==> config.mk <==
export PLATFORM = ihp-sg13g2
export DESIGN_NAME = sram_responder
export DESIGN_NICKNAME = d
export VERILOG_FILES = /design/src/rtl/sram_responder.sv
export SDC_FILE = /design/constraint.sdc
export NUM_CORES = 2
export LEC_CHECK = 0
export BUFFER_PORTS_ARGS = -buffer_cell sg13g2_buf_2
export CAP_MARGIN = 20
export CORE_AREA = 24 24 1186 957
export CTS_CLUSTER_DIAMETER = 30
export DETAILED_ROUTE_END_ITERATION = 16
export DIE_AREA = 0 0 1210 981
export PLACE_DENSITY = 0.53
export SETUP_SLACK_MARGIN = 0.2
export SLEW_MARGIN = 20
export SYNTH_ARGS = -nofsm -noshare
export SYNTH_HDL_FRONTEND = slang
export SYNTH_SLANG_ARGS = --single-unit
export TNS_END_PERCENT = 100
==> constraint.sdc <==
create_clock -name clk -period 2.3 [get_ports clk]
set_input_delay 0 -clock clk [delete_from_list [all_inputs] [get_ports clk]]
set_output_delay 0 -clock clk [all_outputs]
set_load 0.01 [all_outputs]
==> src/rtl/sram_responder.sv <==
// sram_responder: memory-side responder for the processor SRAM bus.
// Holds a DEPTH x DATA_W word array plus a boot loader. After reset the
// CPU is held stopped (cpu_run = 0) while a program is streamed in over a
// valid/ready port. The CPU is then released and served with
// combinational reads and synchronous writes.
//
// Ports:
//   clk, reset              clock (rising edge), async active-low reset
//   sram_addr/_we_n/_q      CPU word address, active-low write enable, write data
//   sram_d                  CPU read data (combinational, 0 while writing/out of range)
//   boot_valid/_data/_last  boot stream input; boot_last marks the final word
//   boot_ready              loader can accept a word
//   cpu_run                 1 = CPU released (drives the control FSM reset)
//   boot_count              words loaded in the current boot
//   addr_err                sticky out-of-range CPU access flag
module sram_responder #(
  parameter int ADDR_W = 8,   // must be < 16
  parameter int DATA_W = 16
) (
  input  logic              clk,
  input  logic              reset,
  input  logic [15:0]       sram_addr,
  input  logic              sram_we_n,
  input  logic [DATA_W-1:0] sram_q,
  output logic [DATA_W-1:0] sram_d,
  input  logic              boot_valid,
  input  logic [DATA_W-1:0] boot_data,
  input  logic              boot_last,
  output logic              boot_ready,
  output logic              cpu_run,
  output logic [ADDR_W:0]   boot_count,
  output logic              addr_err
);
  localparam int DEPTH = 2**ADDR_W;

  typedef enum logic {BOOT, RUN} state_e;

  state_e              state_q, state_d;
  logic                rdy_q, run_q;
  logic                err_q, err_d;
  logic [ADDR_W:0]     cnt_q, cnt_d;
  logic [DATA_W-1:0]   mem [DEPTH];

  logic                boot_hs, in_range, run_st, cpu_wr, mem_we;
  logic [ADDR_W-1:0]   mem_wa;
  logic [DATA_W-1:0]   mem_wd;

  assign run_st   = (state_q == RUN);
  assign in_range = (sram_addr[15:ADDR_W] == '0);
  // rdy_q lags the state by one edge, so the handshake is also gated by
  // state: a word offered in the cycle after the final one is ignored.
  assign boot_hs  = (state_q == BOOT) && rdy_q && boot_valid;
  assign cpu_wr   = run_st && !sram_we_n && in_range;

  always_comb begin
    state_d = state_q;
    cnt_d   = cnt_q;
    err_d   = err_q;
    if (boot_hs) begin
      cnt_d = cnt_q + 1'b1;
      // boot_last and array-full may coincide: single transition either way
      if (boot_last || (cnt_q[ADDR_W-1:0] == {ADDR_W{1'b1}})) state_d = RUN;
    end
    if (run_st && !in_range) err_d = 1'b1;
  end

  always_ff @(posedge clk or negedge reset) begin
    if (!reset) begin
      state_q <= BOOT;
      rdy_q   <= 1'b0;
      run_q   <= 1'b0;
      cnt_q   <= '0;
      err_q   <= 1'b0;
    end else begin
      state_q <= state_d;
      // registered from the current state: both flags change one edge
      // after the final boot write
      rdy_q   <= (state_q == BOOT);
      run_q   <= run_st;
      cnt_q   <= cnt_d;
      err_q   <= err_d;
    end
  end

  // Boot and CPU writes are mutually exclusive by state; array not reset.
  assign mem_we = boot_hs || cpu_wr;
  assign mem_wa = boot_hs ? cnt_q[ADDR_W-1:0] : sram_addr[ADDR_W-1:0];
  assign mem_wd = boot_hs ? boot_data : sram_q;

  always_ff @(posedge clk) begin
    if (mem_we) mem[mem_wa] <= mem_wd;
  end

  // Combinational read so the FSM can latch the word in the cycle it
  // presents the address; no read-during-write forwarding.
  assign sram_d     = (run_st && sram_we_n && in_range) ? mem[sram_addr[ADDR_W-1:0]] : '0;
  assign boot_ready = rdy_q;
  assign cpu_run    = run_q;
  assign boot_count = cnt_q;
  assign addr_err   = err_q;
endmodule
==> ihp-sg13g2_excerpts/config.mk <==
# Some lines of ihp-sg13g2/config.mk
# The design's config.mk overrides what is set with ?=.
export DONT_USE_CELLS += \
sg13g2_lgcp_1 \
sg13g2_sighold \
sg13g2_slgcp_1 \
sg13g2_dfrbp_2
export CORE_MARGIN ?= 17.5
export PLACE_DENSITY ?= 0.65
export MIN_ROUTING_LAYER    ?= Metal2
export MAX_ROUTING_LAYER    ?= Metal5
==> ihp-sg13g2_excerpts/tech.lef <==
# Some lines of ihp-sg13g2/lef/sg13g2_tech.lef
LAYER Metal2
  TYPE ROUTING ;
  DIRECTION VERTICAL ;
  PITCH 0.48 ;
  WIDTH 0.20 ;
END Metal2
LAYER Metal3
  TYPE ROUTING ;
  DIRECTION HORIZONTAL ;
  PITCH 0.42 ;
  WIDTH 0.20 ;
END Metal3
LAYER Metal4
  TYPE ROUTING ;
  DIRECTION VERTICAL ;
  PITCH 0.48 ;
  WIDTH 0.20 ;
END Metal4
LAYER Metal5
  TYPE ROUTING ;
  DIRECTION HORIZONTAL ;
  PITCH 0.42 ;
  WIDTH 0.20 ;
END Metal5
# Some lines of ihp-sg13g2/lef/sg13g2_stdcell.lef
SITE CoreSite
  CLASS CORE ;
  SIZE 0.48 BY 3.78 ;
END CoreSite
==> ihp-sg13g2_excerpts/setRC.tcl <==
# Some lines of ihp-sg13g2/setRC.tcl
# kohm/um and pF/um, for estimates until the routed wires are extracted.
set_layer_rc -layer Metal2 -resistance 2.53519E-03 -capacitance 1.69121E-04
set_layer_rc -layer Metal3 -resistance 1.54329E-03 -capacitance 1.82832E-04
set_layer_rc -layer Metal4 -resistance 6.31424E-04 -capacitance 1.66454E-04
set_layer_rc -layer Metal5 -resistance 6.84051E-04 -capacitance 8.57431E-05
set_wire_rc -signal -resistance 2.07259E-03 -capacitance 1.73072E-04
set_wire_rc -clock -resistance 2.48603E-03 -capacitance 1.44812E-04
==> ihp-sg13g2_excerpts/cells.lib <==
/* Excerpt of the cell library that the flow read, with its values unchanged. Cells: for some kinds
   of gate, the type with the most total area after synthesis. It also covers part of the worst
   setup path after layout. Delay tables are given for some arcs of that path, cut to the rows and
   columns near its slews and loads. Of an arc's conditions, only those that set its delay on the
   path are kept. The other tables are samples, cut to their first index points. Everything else is
   left out. */
/* ihp-sg13g2/lib/sg13g2_stdcell_typ_1p20V_25C.lib */
library (sg13g2_stdcell_typ_1p20V_25C) {
  delay_model : table_lookup;
  capacitive_load_unit (1,pf);
  leakage_power_unit : "1pW";
  time_unit : "1ns";
  voltage_unit : "1V";
  nom_temperature : 25;
  nom_voltage : 1.2;
  operating_conditions (sg13g2_stdcell_typ_1p20V_25C) {
    process : 1;
    temperature : 25;
    voltage : 1.2;
  }
  power_lut_template (POWER_7x7ds1) {
    variable_1 : input_transition_time;
    variable_2 : total_output_net_capacitance;
  }
  lu_table_template (TIMING_DELAY_7x7ds1) {
    variable_1 : input_net_transition;
    variable_2 : total_output_net_capacitance;
  }
  power_lut_template (passive_POWER_7x1ds1) {
    variable_1 : input_transition_time;
  }
  cell (sg13g2_a21oi_1) {
    area : 9.072;
    pin (Y) {
      direction : "output";
      function : "!((A1*A2)+B1)";
      timing () {
        related_pin : "B1";
        timing_sense : negative_unate;
        timing_type : combinational;
        when : "(A1 * !A2)";
        cell_rise (TIMING_DELAY_7x7ds1) {
          index_1 ("0.0186, 0.0966, 0.174");
          index_2 ("0.001, 0.0234");
          values ( \
            "0.0442518, 0.177882", \
            "0.0714742, 0.213119", \
            "0.0880628, 0.246723" \
          );
        }
      }
    }
    pin (A1) {
      direction : "input";
      capacitance : 0.00301392;
      rise_capacitance : 0.00298592;
      fall_capacitance : 0.00304192;
    }
    pin (A2) {
      direction : "input";
      capacitance : 0.00304949;
      rise_capacitance : 0.00309582;
      fall_capacitance : 0.00300316;
    }
    pin (B1) {
      direction : "input";
      capacitance : 0.00287829;
      rise_capacitance : 0.0029488;
      fall_capacitance : 0.00280779;
    }
  }
  cell (sg13g2_and2_1) {
    area : 9.072;
    pin (X) {
      direction : "output";
      function : "(A*B)";
      timing () {
        related_pin : "B";
        timing_sense : positive_unate;
        timing_type : combinational;
        cell_fall (TIMING_DELAY_7x7ds1) {
          index_1 ("0.0186, 0.0966");
          index_2 ("0.001, 0.0234");
          values ( \
            "0.0614448, 0.117965", \
            "0.0973659, 0.155017" \
          );
        }
      }
    }
    pin (A) {
      direction : "input";
      capacitance : 0.00254256;
      rise_capacitance : 0.00254437;
      fall_capacitance : 0.00254074;
    }
    pin (B) {
      direction : "input";
      capacitance : 0.00253612;
      rise_capacitance : 0.0025895;
      fall_capacitance : 0.00248274;
    }
  }
  cell (sg13g2_buf_4) {
    area : 14.5152;
    pin (X) {
      direction : "output";
      function : "A";
      timing () {
        related_pin : "A";
        timing_sense : positive_unate;
        timing_type : combinational;
        cell_fall (TIMING_DELAY_7x7ds1) {
          index_1 ("0.0966, 0.174, 0.3294, 0.6408, 1.263");
          index_2 ("0.001, 0.0936");
          values ( \
            "0.0998451, 0.165055", \
            "0.124525, 0.191821", \
            "0.159644, 0.231784", \
            "0.206049, 0.287523", \
            "0.260422, 0.356317" \
          );
        }
      }
    }
    pin (A) {
      direction : "input";
      capacitance : 0.00370215;
      rise_capacitance : 0.0038592;
      fall_capacitance : 0.00354511;
    }
  }
  cell (sg13g2_dfrbpq_1) {
    area : 48.9888;
    cell_leakage_power : 510.516;
    pin (Q) {
      direction : "output";
      function : "IQ";
    }
    pin (CLK) {
      direction : "input";
      capacitance : 0.00276968;
      rise_capacitance : 0.00296935;
      fall_capacitance : 0.00253673;
      internal_power () {
        rise_power (passive_POWER_7x1ds1) {
          index_1 ("0.0186, 0.0966, 0.174");
          values ( \
            "0.0110468, 0.0106605, 0.0106869" \
          );
        }
      }
    }
    pin (D) {
      direction : "input";
      capacitance : 0.00141962;
      rise_capacitance : 0.00140953;
      fall_capacitance : 0.00142972;
    }
    pin (RESET_B) {
      direction : "input";
      capacitance : 0.00508666;
      rise_capacitance : 0.00509659;
      fall_capacitance : 0.00507838;
    }
    ff (IQ,IQN) {
      clear : "RESET_B'";
      clocked_on : "CLK";
      next_state : "D";
    }
  }
  cell (sg13g2_mux4_1) {
    area : 38.1024;
    cell_leakage_power : 464.975;
    pin (X) {
      direction : "output";
      function : "(A0*(!S0*!S1))+(A1*(S0*!S1))+(A2*(!S0*S1))+(A3*(S0*S1))";
      timing () {
        related_pin : "S0";
        timing_sense : negative_unate;
        timing_type : combinational;
        when : "(A2 * !A3 * S1)";
        cell_fall (TIMING_DELAY_7x7ds1) {
          index_1 ("0.0966, 0.174, 0.3294");
          index_2 ("0.001, 0.0234, 0.039");
          values ( \
            "0.234428, 0.315231, 0.355565", \
            "0.259685, 0.3404, 0.380296", \
            "0.296848, 0.377372, 0.417106" \
          );
        }
      }
      internal_power () {
        related_pin : "S1";
        rise_power (POWER_7x7ds1) {
          index_1 ("0.0186, 0.0966, 0.174");
          index_2 ("0.001, 0.0234, 0.039");
          values ( \
            "0.00743647, 0.00773567, 0.00778137", \
            "0.00772987, 0.00809227, 0.00811607", \
            "0.00800182, 0.00827592, 0.00834792" \
          );
        }
      }
    }
    pin (A0) {
      direction : "input";
      capacitance : 0.0027824;
      rise_capacitance : 0.00282588;
      fall_capacitance : 0.00273892;
    }
    pin (A1) {
      direction : "input";
      capacitance : 0.00275974;
      rise_capacitance : 0.00280055;
      fall_capacitance : 0.00271894;
    }
    pin (A2) {
      direction : "input";
      capacitance : 0.00278105;
      rise_capacitance : 0.0028228;
      fall_capacitance : 0.0027393;
    }
    pin (A3) {
      direction : "input";
      capacitance : 0.00284281;
      rise_capacitance : 0.00288339;
      fall_capacitance : 0.00280222;
    }
    pin (S0) {
      direction : "input";
      capacitance : 0.00824878;
      rise_capacitance : 0.00983066;
      fall_capacitance : 0.0066669;
    }
    pin (S1) {
      direction : "input";
      capacitance : 0.00501805;
      rise_capacitance : 0.0050733;
      fall_capacitance : 0.0049628;
    }
  }
  cell (sg13g2_nand3_1) {
    area : 9.072;
    pin (Y) {
      direction : "output";
      function : "!(A*B*C)";
      timing () {
        related_pin : "B";
        timing_sense : negative_unate;
        timing_type : combinational;
        cell_rise (TIMING_DELAY_7x7ds1) {
          index_1 ("0.0186, 0.0966");
          index_2 ("0.039, 0.0648");
          values ( \
            "0.136422, 0.208544", \
            "0.18092, 0.252667" \
          );
        }
      }
    }
    pin (A) {
      direction : "input";
      capacitance : 0.00287977;
      rise_capacitance : 0.00291574;
      fall_capacitance : 0.0028438;
    }
    pin (B) {
      direction : "input";
      capacitance : 0.00300949;
      rise_capacitance : 0.00311491;
      fall_capacitance : 0.00290407;
    }
    pin (C) {
      direction : "input";
      capacitance : 0.00297917;
      rise_capacitance : 0.00310025;
      fall_capacitance : 0.00285809;
    }
  }
  cell (sg13g2_nor3_1) {
    area : 9.072;
    pin (Y) {
      direction : "output";
      function : "!(A+B+C)";
      timing () {
        related_pin : "C";
        timing_sense : negative_unate;
        timing_type : combinational;
        cell_fall (TIMING_DELAY_7x7ds1) {
          index_1 ("0.0186, 0.0966, 0.174");
          index_2 ("0.001, 0.0234");
          values ( \
            "0.0238641, 0.073307", \
            "0.0474234, 0.119443", \
            "0.0598103, 0.153787" \
          );
        }
      }
    }
    pin (A) {
      direction : "input";
      capacitance : 0.00301098;
      rise_capacitance : 0.00297013;
      fall_capacitance : 0.00305182;
    }
    pin (B) {
      direction : "input";
      capacitance : 0.00302226;
      rise_capacitance : 0.00301265;
      fall_capacitance : 0.00303188;
    }
    pin (C) {
      direction : "input";
      capacitance : 0.00289876;
      rise_capacitance : 0.00297618;
      fall_capacitance : 0.00282134;
    }
  }
  cell (sg13g2_o21ai_1) {
    area : 9.072;
    cell_leakage_power : 126.64;
    pin (Y) {
      direction : "output";
      function : "!((A1+A2)*B1)";
    }
    pin (A1) {
      direction : "input";
      capacitance : 0.00337155;
      rise_capacitance : 0.00346418;
      fall_capacitance : 0.00327892;
    }
    pin (A2) {
      direction : "input";
      capacitance : 0.0033406;
      rise_capacitance : 0.00352754;
      fall_capacitance : 0.00315366;
    }
    pin (B1) {
      direction : "input";
      capacitance : 0.00320963;
      rise_capacitance : 0.00329962;
      fall_capacitance : 0.00311964;
    }
  }
}
# Cells and area after synthesis, for the excerpt's cell types
# synth_cells_by_type
lib_cell	count	area_um2
dfrbpq_1	4109	201295.0
mux4_1	1123	42789.0
o21ai_1	4207	38165.9
buf_4	536	7780.1
nand3_1	278	2522.0
a21oi_1	137	1242.9
and2_1	71	644.1
nor3_1	34	308.4
types not in the excerpt (30)	6365	82378.3
all cells	16860	377125.8

# Cell delays on the worst setup path of the routed design
# Extracted parasitics: loads include the wires, and delays are computed at the effective capacitance, not at the whole load.
# layout_path_start
path_kind	input to output
port_arrival_ns	0.0000
# layout_arcs
lib_cell	arc	edges	wire_delay_in_ns	in_slew_ns	load_cap_pF	cell_delay_ns
buf_2	A -> X	rise -> rise	0.0003	0.0006	0.0468	0.1158
buf_8	A -> X	rise -> rise	0.0026	0.1022	0.2351	0.1724
buf_16	A -> X	rise -> rise	0.0297	0.1392	0.0760	0.1211
buf_1	A -> X	rise -> rise	0.0047	0.0373	0.0162	0.1022
buf_2	A -> X	rise -> rise	0.0001	0.0739	0.0905	0.2139
mux4_1	S0 -> X	rise -> fall	0.0013	0.1896	0.0143	0.3112
and2_1	B -> X	fall -> fall	0.0003	0.0747	0.0037	0.0943
a21oi_1	B1 -> Y	fall -> rise	0.0000	0.0241	0.0068	0.0809
nor3_1	C -> Y	rise -> fall	0.0001	0.0851	0.0039	0.0528
nor3_1	C -> Y	fall -> rise	0.0000	0.0860	0.0122	0.1789
buf_2	A -> X	rise -> rise	0.0002	0.1882	0.0040	0.1257
nand3_1	C -> Y	rise -> fall	0.0000	0.0285	0.0365	0.2737
buf_4	A -> X	fall -> fall	0.0018	0.3142	0.0243	0.1740
nand3_1	B -> Y	fall -> rise	0.0009	0.0442	0.0460	0.1696
nand3_1	C -> Y	rise -> fall	0.0025	0.2031	0.0557	0.4515
buf_4	A -> X	fall -> fall	0.0056	0.4716	0.0127	0.1905
buf_8	A -> X	fall -> fall	0.0002	0.0443	0.0144	0.0800
# layout_path_end
arrival_time_ns	2.9593
t_required_ns	2.3000
slack_ns	-0.6593

==> qor.csv <==
metric,value,unit
final wirelength,937,mm
Syn Inst Count,16900,
"commonest non-fill, non-tap cell in the layout",o21ai_1,
I/O Pins,81,
DR vias,148000,
WL Metal4,25.0,mm
"top cells by area, synth","dfrbpq_1 53%, mux4_1 11%, o21ai_1 10%, buf_16 5.8%, nand2_2 5.5%",
Port Buf Inserts,80,
post-synthesis sequential area ratio,53.4,%
Clock Skew,0.0413,ns
total track usage,9.84,%
"commonest non-fill, non-tap cells in the layout","4207 x o21ai_1, 4096 x tiehi, 4050 x dfrbpq_1",
Min-Delay Path Class,reg -> reg,
syn_area_per_cell,22.4,sq um
Placer Congestion,0.481,
DRC Markers,0,
grt total ovfl,0,
Hold Fails Final Rpt,0,
Worst setup startpoint,sram_addr[2],
Critical R2R Launch,boot_ready$_DFF_PN0_,
vias in the first global route,153000,
Cell variety after synth,38,
crit path max fanout,8,
largest net degree at the start of global routing,17,
Layout area overhead,32.7,%
Multi-input gate area,132000,sq um
critical path data required time,2.30,ns
Inserted Clock Buffers,1521,
CTS max path bufs,5,
Metal2 wire length,440,mm
Yosys Warn Count,1,
P_leak,40.8,uW
CTS H-Tree Depth,8,
Root Driver,buf_16,
Initial Utilization,34.9,%
Std-Cell Rows,246,
pwr dens,496,nW/um^2
Routed Antenna Nets,0,
DP Wirelength,723,mm
Fmax,338,MHz
Register Area,201000,sq um
Die H,981,um
final setup violation count,16,
max-fanout violation count,5,
hold_ws,0.237,ns
relative slew slack,66.3,%
Area after DPL,416000,sq um
CORE AREA,1080000,sq um
dominant cell type by area after synthesis,dfrbpq_1,
status,finished with violations,
Final Cell Area,501000,sq um
initial antenna violation count,18,
Final Total Pwr,248000,uW
worst slew pin tran,0.844,ns
Worst Setup Start Kind,input port,
crit path kind,in -> out,
Die Wd,1.21,mm
first-pass GRT wire length,1310,mm
min-delay src,run_st$_DFFE_PN0P_,
Final Core Density,46.3,%
final worst slack,-0.659,ns
mapped cell area,377000,sq um
drt initial violations,7823,
unrepaired setup endpoints after global routing,true,
share of layout cells above drive strength 1,26.9,%
Max Transition Viols Final,0,
# nets final,24700,
vias per cell,5.79,
clk sinks,4109,
Die Area,1190000,sq um
endpoint type of the worst setup path,output pin,
worst-case vdd ir drop,24.8,mV
"CTS clk-pin slew, worst paths",0.02,ns
WP data arrival,2.96,ns
Fill cells,60000,
"Min Clock Period, post-route",2.96,ns
synthesis-stage register bit count,4109,
DP Worst Slack,-0.771,ns
area share of the leading cell type in the synthesized netlist,53.4,%
routed len/inst,36.7,um
Skew-Pair Late Insertion Delay,0.64,ns
total number of tap cells,0,
failing checks,"fanout limit, setup timing",
Metal3 Wirelength,469,mm
fin crit share,129,%
CTS tree,built,
Synth Flop Type,dfrbpq_1,
Max-Cap Viols,0,
First-pass DRT Iterations,7,
[synthesized netlist by cell type (all sizes together) (29+ instances only)]
cell	n
o21ai	4207
nand2	4202
dfrbpq	4109
buf	2004
mux4	1123
nand3	278
mux2	183
a21oi	159
nor2	115
nand2b	98
a22oi	72
and2	71
a221oi	51
nor3	34
nand4	29
[metal layers]
| layer | track usage [%] | share of wire, % | vias to the layer above |
|---|---|---|---|
| Metal1 | - | - | 75900 |
| Metal2 | 20.9 | 47 | 69100 |
| Metal5 | 0.0882 | 0.34 | - |
| Metal4 | 0.182 | 2.7 | 98 |
| Metal3 | 18.3 | 50 | 2568 |
[metrics by stage]
step	instances	setup TNS, ns
finish	25500	-4.69
floorplan	21000	0
global placement	22900	-136.41
detailed placement	22900	-127.96
global route	25500	-10.89
CTS	25400	-159.27
[critical path, stage by stage]
cell and delay [ns]:
buf_2 0.12, buf_8 0.17, buf_16 0.12, buf_1 0.10
buf_2 0.21, mux4_1 0.31, and2_1 0.09, a21oi_1 0.08
nor3_1 0.05, nor3_1 0.18, buf_2 0.13, nand3_1 0.27
buf_4 0.17, nand3_1 0.17, nand3_1 0.45, buf_4 0.19
buf_8 0.08
[state kept, by name (all words and copies together) (netlist names)]
register	count
boot_count	9
addr_err	1
cpu_run	1
run_st	1
mem	4096
boot_ready	1
[cell type report]
cell class	instances	area share, %
tie	4096	5.94
clock buffer	1740	15.2
multi-input combinational	10700	26.3
timing repair buffer	4131	11.4
antenna	10	0.0109
inverter	19	0.0236
clock inverter	673	0.880
sequential	4109	40.2
[report_power, final]
part           internal (uW)  switching [uW]  total [uW]
clock network         107000           37000      144000
logic                   3540            4170        7710
registers              97000            9.44       97000
total                 207000           41200      248000
[kinds of logic after synthesis]
kind of cell    Yosys count  share of synthesized area, %
mux                    1306                          12.2
simple gates           4898                          11.6
other cells               1                       0.00192
compound gates         4514                          11.0
buf+inv                2023                          11.8
xor+xnor                  9                        0.0346
flops                  4109                          53.4
[repair_timing]
| item | CTS | global route |
|---|---|---|
| gates resized for setup | 158 | 204 |
| endpoints found under the setup margin | 848 | 2061 |
| hold endpoints to repair | 2954 | 2 |
| hold buffers | 82 | 2 |
| pin swaps | 45 | 67 |
| setup buffers | 43 | 65 |
[worst paths after layout]
kind | slack (ns) | cells after the start | to
setup / recovery | -0.66 | 17 | sram_d[1]
min in group asynchronous | 0.71 | 4 | boot_count[0]$_DFFE_PN0P_
setup reg to reg | 0.34 | 14 | mem[117][5]$_DFFE_PP_
hold reg to reg | 0.24 | 0 | cpu_run$_DFF_PN0_
hold / removal | 0.24 | 0 | cpu_run$_DFF_PN0_
max in group asynchronous | 1.50 | 4 | run_st$_DFFE_PN0P_
No activity file was read; power rests on OpenSTA's default activity.
